<file path="src/rtl/alu_cpu_sequencer_if.sv">
`default_nettype none
// ============================================================================
//  Module   : alu_cpu_sequencer_if
//  Purpose  : Instruction bus between the sequencer (master) and the
//             accumulator ALU CPU (slave).
//  Revision : 1.0  initial release
// ============================================================================
interface alu_cpu_sequencer_if;
   logic [2:0]  cpu_instruction;
   logic [15:0] cpu_data;
   logic        cpu_new_instruction;
   logic        cpu_ready;
   logic [15:0] cpu_result;

   modport master (
      output cpu_instruction,
      output cpu_data,
      output cpu_new_instruction,
      input  cpu_ready,
      input  cpu_result
   );

   modport slave (
      input  cpu_instruction,
      input  cpu_data,
      input  cpu_new_instruction,
      output cpu_ready,
      output cpu_result
   );
endinterface
`default_nettype wire

</file>
<file path="src/rtl/alu_cpu_sequencer.sv">
`default_nettype none
// ============================================================================
//  Module   : alu_cpu_sequencer
//  Purpose  : Stores a short {opcode, operand} program and replays it into
//             the accumulator ALU CPU, pacing each issue on cpu_ready and
//             capturing DataOutput after each instruction completes.
//  Options  : SEQ_TIMEOUT_EN - bound every ready wait by TIMEOUT cycles and
//             flag a sticky error when it expires.
//  Revision : 1.0  initial release
// ============================================================================
module alu_cpu_sequencer #(
   parameter int AW      = 4,
   parameter int TIMEOUT = 64
) (
   input  logic                 clk,
   input  logic                 rst,
   input  logic                 prog_we,
   input  logic [AW-1:0]        prog_addr,
   input  logic [18:0]          prog_wdata,
   input  logic [AW:0]          prog_len,
   input  logic                 start,
   output logic                 busy,
   output logic                 done,
   output logic                 error,
   alu_cpu_sequencer_if.master  cpu_if,
   output logic [15:0]          result,
   output logic                 result_valid,
   output logic [AW-1:0]        result_index
);

   localparam int c_DEPTH = 2 ** AW;

   typedef enum logic [2:0] {
      S_IDLE      = 3'd0,
      S_FETCH     = 3'd1,
      S_ISSUE     = 3'd2,
      S_WAIT_ACK  = 3'd3,
      S_WAIT_DONE = 3'd4,
      S_CAPTURE   = 3'd5,
      S_FIN       = 3'd6
   } state_t;

   state_t        r_state;
   logic [AW:0]   r_len;
   logic [AW-1:0] r_pc;
   logic [18:0]   r_word;
   logic [18:0]   r_mem [c_DEPTH];

   // A zero timeout would make every wait fail before ready is ever seen.
   if (TIMEOUT < 1) begin : g_bad_timeout
      $error("alu_cpu_sequencer: TIMEOUT must be at least 1");
   end

`ifdef SEQ_TIMEOUT_EN
   localparam int c_TW = $clog2(TIMEOUT + 1);
   localparam logic [c_TW-1:0] c_TMO_LAST = c_TW'(TIMEOUT - 1);
   logic [c_TW-1:0] r_tmo;
`endif

   // Program memory: writes only while idle so a running program is never
   // modified underneath the replay.
   always_ff @(posedge clk) begin
      if (prog_we && (r_state == S_IDLE)) begin
         r_mem[prog_addr] <= prog_wdata;
      end
   end

   // Sequencer FSM with registered outputs.
   always_ff @(posedge clk or negedge rst) begin
      if (!rst) begin
         r_state                    <= S_IDLE;
         r_len                      <= '0;
         r_pc                       <= '0;
         r_word                     <= '0;
         busy                       <= 1'b0;
         done                       <= 1'b0;
         error                      <= 1'b0;
         result                     <= '0;
         result_valid               <= 1'b0;
         result_index               <= '0;
         cpu_if.cpu_instruction     <= '0;
         cpu_if.cpu_data            <= '0;
         cpu_if.cpu_new_instruction <= 1'b0;
`ifdef SEQ_TIMEOUT_EN
         r_tmo                      <= '0;
`endif
      end else begin
         done                       <= 1'b0;
         result_valid               <= 1'b0;
         cpu_if.cpu_new_instruction <= 1'b0;
         case (r_state)
            S_IDLE: begin
               if (start) begin
                  r_len   <= prog_len;
                  r_pc    <= '0;
                  error   <= 1'b0;
                  busy    <= 1'b1;
                  r_state <= (prog_len == '0) ? S_FIN : S_FETCH;
               end
            end
            S_FETCH: begin
               r_word  <= r_mem[r_pc];
               r_state <= S_ISSUE;
`ifdef SEQ_TIMEOUT_EN
               r_tmo   <= '0;
`endif
            end
            S_ISSUE: begin
               if (cpu_if.cpu_ready) begin
                  cpu_if.cpu_instruction     <= r_word[18:16];
                  cpu_if.cpu_data            <= r_word[15:0];
                  cpu_if.cpu_new_instruction <= 1'b1;
                  r_state                    <= S_WAIT_ACK;
`ifdef SEQ_TIMEOUT_EN
                  r_tmo                      <= '0;
               end else if (r_tmo == c_TMO_LAST) begin
                  error   <= 1'b1;
                  r_state <= S_FIN;
               end else begin
                  r_tmo   <= r_tmo + 1'b1;
`endif
               end
            end
            S_WAIT_ACK: begin
               // Ready falling is the CPU's acknowledgement of the issue.
               if (!cpu_if.cpu_ready) begin
                  r_state <= S_WAIT_DONE;
`ifdef SEQ_TIMEOUT_EN
                  r_tmo   <= '0;
               end else if (r_tmo == c_TMO_LAST) begin
                  error                      <= 1'b1;
                  cpu_if.cpu_new_instruction <= 1'b0;
                  r_state                    <= S_FIN;
               end else begin
                  r_tmo   <= r_tmo + 1'b1;
`endif
               end
            end
            S_WAIT_DONE: begin
               if (cpu_if.cpu_ready) begin
                  r_state <= S_CAPTURE;
`ifdef SEQ_TIMEOUT_EN
               end else if (r_tmo == c_TMO_LAST) begin
                  error   <= 1'b1;
                  r_state <= S_FIN;
               end else begin
                  r_tmo   <= r_tmo + 1'b1;
`endif
               end
            end
            S_CAPTURE: begin
               result       <= cpu_if.cpu_result;
               result_index <= r_pc;
               result_valid <= 1'b1;
               // pc stops at len-1; it never wraps even at full depth.
               if ({1'b0, r_pc} == (r_len - 1'b1)) begin
                  r_state <= S_FIN;
               end else begin
                  r_pc    <= r_pc + 1'b1;
                  r_state <= S_FETCH;
               end
            end
            S_FIN: begin
               done    <= 1'b1;
               busy    <= 1'b0;
               r_state <= S_IDLE;
            end
            default: begin
               r_state <= S_IDLE;
            end
         endcase
      end
   end

endmodule
`default_nettype wire

</file>
<file path="src/flat_wrapper.sv">
// flat-port wrapper written by rule: the top's interface ports become plain ports
module alu_cpu_sequencer_flat 
#(
   parameter int AW      = 4,
   parameter int TIMEOUT = 64
)
  (clk, rst, prog_we, prog_addr, prog_wdata, prog_len, start, busy, done, error, result, result_valid, result_index, cpu_if_cpu_instruction, cpu_if_cpu_data, cpu_if_cpu_new_instruction, cpu_if_cpu_ready, cpu_if_cpu_result);
  alu_cpu_sequencer_if cpu_if_i ();
  input  logic clk;
  input  logic rst;
  input  logic prog_we;
  input  logic [AW-1:0] prog_addr;
  input  logic [18:0] prog_wdata;
  input  logic [AW:0] prog_len;
  input  logic start;
  output logic busy;
  output logic done;
  output logic error;
  output logic [15:0] result;
  output logic result_valid;
  output logic [AW-1:0] result_index;
  output wire logic [$bits(cpu_if_i.cpu_instruction)-1:0] cpu_if_cpu_instruction;
  output wire logic [$bits(cpu_if_i.cpu_data)-1:0] cpu_if_cpu_data;
  output wire logic [$bits(cpu_if_i.cpu_new_instruction)-1:0] cpu_if_cpu_new_instruction;
  input wire logic [$bits(cpu_if_i.cpu_ready)-1:0] cpu_if_cpu_ready;
  input wire logic [$bits(cpu_if_i.cpu_result)-1:0] cpu_if_cpu_result;
  assign cpu_if_cpu_instruction = cpu_if_i.cpu_instruction;
  assign cpu_if_cpu_data = cpu_if_i.cpu_data;
  assign cpu_if_cpu_new_instruction = cpu_if_i.cpu_new_instruction;
  assign cpu_if_i.cpu_ready = cpu_if_cpu_ready;
  assign cpu_if_i.cpu_result = cpu_if_cpu_result;
  alu_cpu_sequencer #(.AW(AW), .TIMEOUT(TIMEOUT)) u_core (.clk(clk), .rst(rst), .prog_we(prog_we), .prog_addr(prog_addr), .prog_wdata(prog_wdata), .prog_len(prog_len), .start(start), .busy(busy), .done(done), .error(error), .cpu_if(cpu_if_i), .result(result), .result_valid(result_valid), .result_index(result_index));
endmodule
</file>
<file path="config.mk">
export PLATFORM = asap7
export DESIGN_NAME = alu_cpu_sequencer_flat
export DESIGN_NICKNAME = d
export VERILOG_FILES = /design/src/rtl/alu_cpu_sequencer_if.sv /design/src/rtl/alu_cpu_sequencer.sv /design/src/flat_wrapper.sv
export SDC_FILE = /design/constraint.sdc
export NUM_CORES = 1
export LEC_CHECK = 0
export BUFFER_PORTS_ARGS = -buffer_cell BUFx2_ASAP7_75t_R
export CELL_PAD_IN_SITES_DETAIL_PLACEMENT = 1
export CELL_PAD_IN_SITES_GLOBAL_PLACEMENT = 2
export CORE_AREA = 1 1 24.9 25.1
export CORNER = TC
export DETAILED_ROUTE_END_ITERATION = 8
export DIE_AREA = 0 0 25.9 26.1
export HOLD_SLACK_MARGIN = 6.0
export PLACE_DENSITY = 0.93
export SLEW_MARGIN = 20
export SYNTH_ARGS = -nofsm -noshare
export SYNTH_HDL_FRONTEND = slang
export SYNTH_SLANG_ARGS = --single-unit
</file>
<file path="constraint.sdc">
# times in ps, capacitances in fF
create_clock -name clk -period 890 [get_ports clk]
set_input_delay 267 -clock clk [delete_from_list [all_inputs] [get_ports clk]]
set_output_delay 267 -clock clk [all_outputs]
set_load 2 [all_outputs]
</file>
==> results.cfg, run 1 <==
[clock_network]
ctsHtreeMaxLevel = 1
post_cts_hold_buffer_count = 0
cts.repair_timing.setup_buffer_count = 0
clock_tree_from_tritoncts = built
ctsRootBufferMaster = BUFx8
clock_path_buffers = 3
post_cts_resize_count = 0
clock_slew_at_the_register_clock_pins_of_the_worst_setup_and_hold_paths_ps = 18
tritoncts.num_buffers = 22
clk_latency_ps = 93
numClockSinks = 378

[critical_path]
reg2reg_from = u_core.r_pc[0]$_DFFE_PN0P_
critical-path-slowest-cell = AND3x1
reg2reg_to = u_core.r_word[16]$_DFFE_PN0P_
data_arrival_time_of_the_critical_path_ps = 594
endpoint_kind = flop
worst_path_most_repeated_cell = AND3x1
timing.critical_path.slowest_cell_delay_ps = 98
worstPathMaxFanout = 20
r2r_slack_ps = 436
path_buf_inv = 2
critPathKind = in2reg
critical_path.cell_chain = BUFx2, AND4x2, AND3x1, AND3x1, BUFx3, NOR2x1, AO21x2
cp_top_family = simple AND/OR/NAND/NOR gates
cp_data_required_time_ps = 970
timing.reg2reg.worst_path_depth = 7
worst_setup_path_start_kind = input pin
crit_path_cell_count = 7

[sta]
slew_viol_final = 0
report.final.setup_viol = 0
grt_setup_unrepaired = no
fmax_mhz = 1950
worst_slew_pin_slew_ps = 233
final.hold.worst_slack_ps = 57.1
maxSlewHeadroom = 0.271
post-route-period-util = 0.577
hold_violations = 0
setup_total_negative_slack_ps = 0
layout_min_cycle_time_ps = 513
final_skew_ps = 10.3

[final_layout]
post-route-cell-area_sq_um = 266
areaGrowthSynthToFinish_pct = 4.59
fillers = 3575
diodes = 0
final_nets = 2047
drive_above_1_share = 0.228

[power_and_ir_drop]
max-vdd-ir-drop_mv = 2.55
leakagePower_nw = 217
pwr_density_cell_nw_per_um2 = 9100

[yosys]
synth-adder-area-share = 0
synth_largest_area_cell = DFFHQNx1
synth_compound_area_frac = 0.231
yosysWarnings = 1
xor_xnor_cell_area_share_of_the_yosys_netlist = 0.00126
main_combinational_cell_family_by_area_after_synthesis = compound AO/OA/AOI/OAI gates
synth_cells = 1951
synth-seq-cells = 378
netlist_area_before_placement_sq_um = 255
synth.top_cells.by_area = DFFHQNx1 (35%), AO21x1 (12%), DFFASRHQNx1 (11%), NOR2x1 (11%), OA211x2 (5.3%)
synth.lib_cells_used.distinct = 35
seq_area_frac_synth = 0.458
yosys.area_share.simple = 0.226
avg_cell_area_syn_sq_um = 0.131
yosysTopAreaCellShare = 0.348

[grt]
first_global_vias = 15500
grt_pass1_wl_um = 8560
globalRouteOverflowTotal = 0
grt_total_usage = 0.0981
grt_start_max_net_pins = 116

[placed_design]
cell_area_after_placement_sq_um = 257
io_buffers = 91
dp_hpwl_um = 3360
place.gp.congestion = 0.559

[route]
detailroute.via_count = 16700
drc = 0
wl_per_cell_um = 2.54
dr.pass1.iters = 4
drt_initial_violations = 343
drt-m2-wl_um = 2420
top_signal_layer_used = M5
postRouteWirelength_um = 5570
vias_per_cell = 7.61
detail-route-antenna-nets = 0
m4_routed_wl_um = 428
detailroute.wirelength.m3_um = 2610

[min_path]
hold_path_class = reg2reg
min_from = u_core.busy$_DFFE_PN0P_
holdPathStages = 1
min_delay_worst_endpoint = u_core.busy$_DFFE_PN0P_

[status]
run_status = complete, no violations

[floorplanning]
io_pins = 93
die_width_um = 25.9
core_region_sq_um = 567
die_h_um = 26.1
design.die.area_sq_um = 676
initial_core_util = 0.449
std_cell_rows = 88

[run]
max_cap_violations = 0
==> metal layers <==
layer	vias up	GRT usage
M2	9466	0.251
M7	-	0
M4	55	0.0144
M5	0	0.0141
M3	723	0.197
M6	0	0
M1	6424	-
==> through the flow <==
| stage | cells | setup WS (ps) | power [W] | utilization |
|---|---|---|---|---|
| floorplan | 2024 | 418 | 0.00194 | - |
| global placement | 2148 | 301 | 0.00204 | 0.453 |
| detailed placement | 2148 | 297 | 0.00206 | 0.453 |
| CTS | 2187 | 387 | 0.00243 | 0.469 |
| global route | 2189 | 372 | 0.00251 | 0.470 |
| finish | 2189 | 377 | 0.00242 | 0.470 |
==> area by class of cell <==
class | count | area, sq um | area share
clock inverters | 8 | 0.612 | 0.00230
well taps | 176 | 5.13 | 0.0193
tie cells | 75 | 3.28 | 0.0123
flip-flops and latches | 378 | 117 | 0.438
clock buffers | 31 | 8.28 | 0.0311
repair buffers | 112 | 8.76 | 0.0329
multi-input cells | 1252 | 117 | 0.438
inverters | 157 | 6.91 | 0.0260
==> where the power goes <==
| part | total (W) | switching, W | internal, W | leakage, nW |
|---|---|---|---|---|
| sequential | 0.00112 | 0.000181 | 0.000935 | 81.0 |
| clock | 0.000376 | 0.000178 | 0.000198 | 13.5 |
| combinational | 0.000932 | 0.000405 | 0.000527 | 122 |
| total | 0.00242 | 0.000764 | 0.00166 | 217 |
==> cell families (layout without fill, tap and decap cells) <==
| group | after synthesis | after routing |
|---|---|---|
| flip-flops | 378 | 378 |
| XOR/XNOR | 2 | 2 |
| other | 2 | 75 |
| buffers and inverters | 319 | 308 |
| AND/OR/NAND/NOR | 652 | 652 |
| AO/OA/AOI/OAI | 598 | 598 |
==> cells in the final DEF, fill, tap and decap left out, types with 2 or more instances in the layout <==
cell type	n
AND2x2	92
AND3x1	11
AND3x2	2
AND4x1	27
AO21x1	341
AO21x2	30
AO22x1	3
AO32x1	2
AOI21x1	2
BUFx10	2
BUFx16f	20
BUFx2	93
BUFx3	16
BUFx4f	3
BUFx6f	5
BUFx8	3
DFFASRHQNx1	74
DFFHQNx1	304
INVx1	155
INVx2	3
INVx3	5
INVx5	2
NAND2x1	142
NOR2x1	311
OA211x2	115
OA21x2	60
OAI21x1	41
OR2x2	3
OR3x1	61
TIEHIx1	74
==> flip-flops by register name, indices dropped and copies added, names as in the netlist, 3 cells and up <==
signal / flops
u_core.cpu_if.cpu_data: 16
u_core.cpu_if.cpu_instruction: 3
u_core.r_len: 5
u_core.r_mem: 304
u_core.r_pc: 4
u_core.r_state: 3
u_core.r_word: 19
u_core.result: 16
u_core.result_index: 4
==> how the worst max path moves through the flow <==
stage	from	slack, ps	end
floorplan	prog_we	418	u_core.r_mem[0][8]$_DFFE_PP_
global placement	prog_we	301	u_core.r_mem[7][7]$_DFFE_PP_
detailed placement	prog_we	297	u_core.r_mem[13][9]$_DFFE_PP_
CTS	prog_we	387	u_core.r_mem[13][14]$_DFFE_PP_
global route	prog_we	372	u_core.r_mem[13][14]$_DFFE_PP_
finish	prog_we	377	u_core.r_mem[13][14]$_DFFE_PP_
==> cells in the mapped netlist, drive strengths merged <==
cell / number
AO32: 2
BUF: 162
AO21: 371
NOR2: 311
TIELO: 1
AO221: 1
AOI22: 1
OR4: 1
OA21: 60
OAI21: 41
AND2: 92
NAND2: 142
AND5: 1
XOR2: 1
OR2: 3
AND3: 13
AOI211: 1
OA211: 115
AND4: 28
AOI21: 2
XNOR2: 1
DFFASRHQN: 74
TIEHI: 1
INV: 157
OR3: 61
OA31: 1
DFFHQN: 304
AO22: 3
No activity file was read; power rests on OpenSTA's default activity.
==> run 2, diff against run 1 <==
- CORE_AREA: 1 1 24.9 25.1 -> 1 1 26.1 26.3
- DIE_AREA: 0 0 25.9 26.1 -> 0 0 27.1 27.3
- PLACE_DENSITY: 0.93 -> 0.86
- clock period: 890 -> 500 ps (I/O delays scaled with it)
==> run 2 against run 1 <==
Effect of this change: non-clock buffer count is 22 higher; final cell count is 1.4% higher; design area is 0.92% higher; largest power group unchanged; worst setup slack worse by 290 ps; sequential power is 78% higher; critical endpoint is now u_core.r_word[0]$_DFFE_PN0P_; global-route usage is 0.65 points lower; clock power is 75% higher; critical path type is now reg2reg; clock skew is 0.19 ps higher.
==> results.cfg, run 2 (synthesized netlist as in run 1, its figures left out) <==
[route]
detailroute.wirelength.m3_um = 2760
drt-m2-wl_um = 2460
drt_initial_violations = 417
drc = 0
detailroute.via_count = 16700
wl_per_cell_um = 2.57
dr.pass1.iters = 5
m4_routed_wl_um = 415
vias_per_cell = 7.54
detail-route-antenna-nets = 0
postRouteWirelength_um = 5710

[grt]
grt_start_max_net_pins = 107
grt_pass1_wl_um = 8690
globalRouteOverflowTotal = 0
first_global_vias = 15600
grt_total_usage = 0.0916

[sta]
report.final.setup_viol = 0
worst_slew_pin_slew_ps = 309
setup_total_negative_slack_ps = 0
fmax_mhz = 2390
final.hold.worst_slack_ps = 56.3
slew_viol_final = 0
layout_min_cycle_time_ps = 418
grt_setup_unrepaired = no
final_critical_path_setup_slack_ps = 82.3
post-route-period-util = 0.835
final_skew_ps = 10.5
maxSlewHeadroom = 0.0333
hold_violations = 0

[final_layout]
areaGrowthSynthToFinish_pct = 5.55
drive_above_1_share = 0.236
fillers = 3829
top_register = u_core.r_mem
final_nets = 2068
largest_reg_flops = 304
layout.cells.most_common_list = AO21x1 (341), NOR2x1 (311), DFFHQNx1 (304)
diodes = 0
post-route-cell-area_sq_um = 269
layout_top_registers = u_core.r_mem x304, u_core.r_word x19
mostFrequentLayoutCell = AO21x1

[placed_design]
dp_hpwl_um = 3610
post-place-ws_ps = 87.5
place.gp.congestion = 0.553
io_buffers = 91
cell_area_after_placement_sq_um = 260

[min_path]
hold_path_class = reg2reg

[clock_network]
clock_slew_at_the_register_clock_pins_of_the_worst_setup_and_hold_paths_ps = 18
cts.repair_timing.setup_buffer_count = 0
post_cts_hold_buffer_count = 0
tritoncts.num_buffers = 21
clock_path_buffers = 3
clk_latency_ps = 92
clock_tree_from_tritoncts = built
ctsHtreeMaxLevel = 1
numClockSinks = 378
ctsRootBufferMaster = BUFx8
post_cts_resize_count = 0

[critical_path]
endpoint_kind = flop
worst_setup_path_start_kind = flop
worstPathMaxFanout = 96
critPathKind = reg2reg
r2r_slack_ps = 82
cp_data_required_time_ps = 568
data_arrival_time_of_the_critical_path_ps = 486

[floorplanning]
std_cell_rows = 93
core_region_sq_um = 629
io_pins = 93
die_width_um = 27.1
die_h_um = 27.3
initial_core_util = 0.405
design.die.area_sq_um = 740

[power_and_ir_drop]
leakagePower_nw = 222
max-vdd-ir-drop_mv = 4.79
pwr_density_cell_nw_per_um2 = 16000

[status]
run_status = complete, no violations

[run]
max_cap_violations = 0
[run 2: area by class of cell]
class,instances,area (sq um),share of cell area
multi-input combinational,1252,117,0.434
sequential,378,117,0.434
timing repair buffer,134,11.2,0.0417
inverter,157,6.91,0.0257
clock inverter,2,0.160,0.000597
tie,75,3.28,0.0122
tap,186,5.42,0.0202
clock buffer,35,8.44,0.0314
[run 2: stage by stage]
step | power (W) | cells | utilization
after floorplan | 0.00346 | 2024 | -
after global placement | 0.00365 | 2182 | 0.413
after detailed placement | 0.00368 | 2182 | 0.413
after CTS | 0.00432 | 2219 | 0.427
after global routing | 0.00446 | 2219 | 0.427
final | 0.00431 | 2219 | 0.427
[run 2: final timing paths]
check                                           start                           end  cells after the start
max                        u_core.r_pc[0]$_DFFE_PN0P_  u_core.r_word[0]$_DFFE_PN0P_                      6
min reg2reg                   u_core.busy$_DFFE_PN0P_       u_core.busy$_DFFE_PN0P_                      1
min                           u_core.busy$_DFFE_PN0P_       u_core.busy$_DFFE_PN0P_                      1
max in group asynchronous                         rst   u_core.r_len[4]$_DFFE_PN0P_                      2
max reg2reg                u_core.r_pc[0]$_DFFE_PN0P_  u_core.r_word[0]$_DFFE_PN0P_                      6
min in group asynchronous                         rst  u_core.result[6]$_DFFE_PN0P_                      2
[run 2: critical path: stages (launching register included)]
cell and delay (ps):
DFFASRHQNx1 94, BUFx6f 48, NAND2x1 52, OA211x2 35, OR3x1 20, AND4x1 34
OR3x1 18
[run 2: power by group]
| part | internal (W) | switching [W] | total [W] |
|---|---|---|---|
| registers | 0.00166 | 0.000327 | 0.00199 |
| logic | 0.000946 | 0.000715 | 0.00166 |
| clock network | 0.000350 | 0.000307 | 0.000658 |
[run 2: routing by layer]
| metal | share of wire | track usage | vias to the layer above |
|---|---|---|---|
| M7 | 0 | 0 | - |
| M6 | 0 | 0 | 0 |
| M5 | 0.015 | 0.0106 | 0 |
| M4 | 0.073 | 0.0160 | 55 |
| M3 | 0.48 | 0.187 | 654 |
| M2 | 0.43 | 0.231 | 9551 |
| M1 | - | - | 6465 |
==> run 3, diff against run 2 <==
- CORE_AREA: 1 1 26.1 26.3 -> 1 1 27.4 27.6
- DIE_AREA: 0 0 27.1 27.3 -> 0 0 28.4 28.6
- PLACE_DENSITY: 0.86 -> 0.83
- clock period: 500 -> 345 ps (I/O delays scaled with it)
==> run 3 against run 2 <==
Effect of this change: wire length rose by 2.2%; register-to-register slack got worse by 71 ps; utilization fell by 3.1 points; die area rose by 9.8%.
==> results.cfg, run 3 (synthesized netlist as in run 1, its figures left out) <==
[status]
run_status = complete, no violations

[power_and_ir_drop]
pwr_density_cell_nw_per_um2 = 22900
leakagePower_nw = 235
max-vdd-ir-drop_mv = 7.02

[route]
drt_initial_violations = 359
postRouteWirelength_um = 5840
detailroute.via_count = 17000
detail-route-antenna-nets = 0
dr.pass1.iters = 4
drc = 0
wl_per_cell_um = 2.51
vias_per_cell = 7.31

[floorplanning]
die_h_um = 28.6
core_region_sq_um = 697
initial_core_util = 0.365
std_cell_rows = 98
die_width_um = 28.4
io_pins = 93
design.die.area_sq_um = 812

[sta]
setup_total_negative_slack_ps = 0
final_skew_ps = 9.21
fmax_mhz = 3000
hold_violations = 0
slew_viol_final = 0
grt_setup_unrepaired = no
maxSlewHeadroom = 0.517
post-route-period-util = 0.967
report.final.setup_viol = 0
layout_min_cycle_time_ps = 333
worst_slew_pin_slew_ps = 155
final_critical_path_setup_slack_ps = 11.5

[grt]
globalRouteOverflowTotal = 0
grt_pass1_wl_um = 8840
grt_total_usage = 0.0843
first_global_vias = 15700
grt_start_max_net_pins = 75

[placed_design]
dpl.cell_count = 2285
place.gp.congestion = 0.567
dp_hpwl_um = 3890
post-place-ws_ps = 9.51
io_buffers = 91

[min_path]
min_delay_worst_endpoint = u_core.r_len[2]$_DFFE_PN0P_
holdPathStages = 2
hold_path_class = in2reg
min_from = prog_len[2]

[clock_network]
clk_latency_ps = 93
clock_tree_from_tritoncts = built
numClockSinks = 378
ctsHtreeMaxLevel = 1
tritoncts.num_buffers = 22
post_cts_hold_buffer_count = 0
clock_path_buffers = 3
post_cts_resize_count = 0
clock_slew_at_the_register_clock_pins_of_the_worst_setup_and_hold_paths_ps = 17
cts.repair_timing.setup_buffer_count = 0
ctsRootBufferMaster = BUFx8

[critical_path]
data_arrival_time_of_the_critical_path_ps = 415
path_buf_inv = 1
timing.reg2reg.worst_path_depth = 5
cp_top_family = flip-flops
endpoint_kind = flop
worst_path_most_repeated_cell = OR3x1
r2r_slack_ps = 12
worst_setup_path_start_kind = flop
critical_path.cell_chain = BUFx10, OA211x2, OR3x1, AND4x1, OR3x1
timing.critical_path.slowest_cell_delay_ps = 101
reg2reg_from = u_core.r_pc[1]$_DFFE_PN0P_
critPathKind = reg2reg
cp_data_required_time_ps = 426
reg2reg_to = u_core.r_word[9]$_DFFE_PN0P_
worstPathMaxFanout = 51
critical-path-slowest-cell = DFFASRHQNx1

[final_layout]
mostFrequentLayoutCell = AO21x1
instances_no_fill = 2325
layout_top_registers = u_core.r_mem x304, u_core.r_word x19
final_cell_utilization_of_the_core = 0.396
top_register = u_core.r_mem
final_nets = 2112
layout.cells.most_common_list = AO21x1 (341), NOR2x1 (311), DFFHQNx1 (304)
diodes = 0
largest_reg_flops = 304
drive_above_1_share = 0.253
areaGrowthSynthToFinish_pct = 8.46

[run]
max_cap_violations = 0
## run 3: changes by cell type in the layout (fill, tap and decap cells not counted), moves of 2 or more
cell / change
BUFx16f: +2
BUFx3: +15
BUFx6f: +25
INVx3: +3
INVx5: +2
## run 3: worst max-delay path by stage
stage / from / to / slack, ps / cells after the start
final: u_core.r_pc[1]$_DFFE_PN0P_ / u_core.r_word[9]$_DFFE_PN0P_ / 12 / 5
after global routing: u_core.r_pc[1]$_DFFE_PN0P_ / u_core.r_word[9]$_DFFE_PN0P_ / 7 / 5
after CTS: u_core.r_pc[1]$_DFFE_PN0P_ / u_core.r_word[4]$_DFFE_PN0P_ / 20 / 7
after detailed placement: prog_we / u_core.r_mem[0][14]$_DFFE_PP_ / 10 / 7
after global placement: prog_we / u_core.r_mem[0][13]$_DFFE_PP_ / 12 / 7
after floorplan: prog_we / u_core.r_mem[0][8]$_DFFE_PP_ / 36 / 7
## run 3: report_power, final
part	total [W]	internal (W)	switching (W)
sequential	0.00288	0.00241	0.000469
clock	0.000957	0.000491	0.000466
combinational	0.00249	0.00142	0.00107
total	0.00633	0.00432	0.00200
## run 3: final cells by class
| cell class | instances | area, sq um |
|---|---|---|
| flip-flops and latches | 378 | 117 |
| clock buffers | 33 | 8.06 |
| repair buffers | 177 | 16.8 |
| multi-input cells | 1252 | 117 |
| clock inverters | 7 | 0.642 |
| well taps | 246 | 7.17 |
| inverters | 157 | 6.91 |
| fillers | 4132 | 421 |
| tie cells | 75 | 3.28 |
## run 3: stage by stage
step | power [W] | instance area, sq um | hold WS, ps
global route | 0.00654 | 276 | 28.2
finish | 0.00633 | 276 | 33.3
floorplan | 0.00501 | 258 | 55.2
detailed placement | 0.00541 | 267 | 57.9
CTS | 0.00635 | 276 | 28.2
global placement | 0.00537 | 267 | 57.0
## run 3: layer usage
layer	vias up	GRT usage	routed length [um]
M4	52	0.0107	402
M6	0	0	0
M1	6555	-	-
M7	-	0	0
M2	9690	0.222	2590
M5	0	0.0105	94
M3	708	0.168	2750
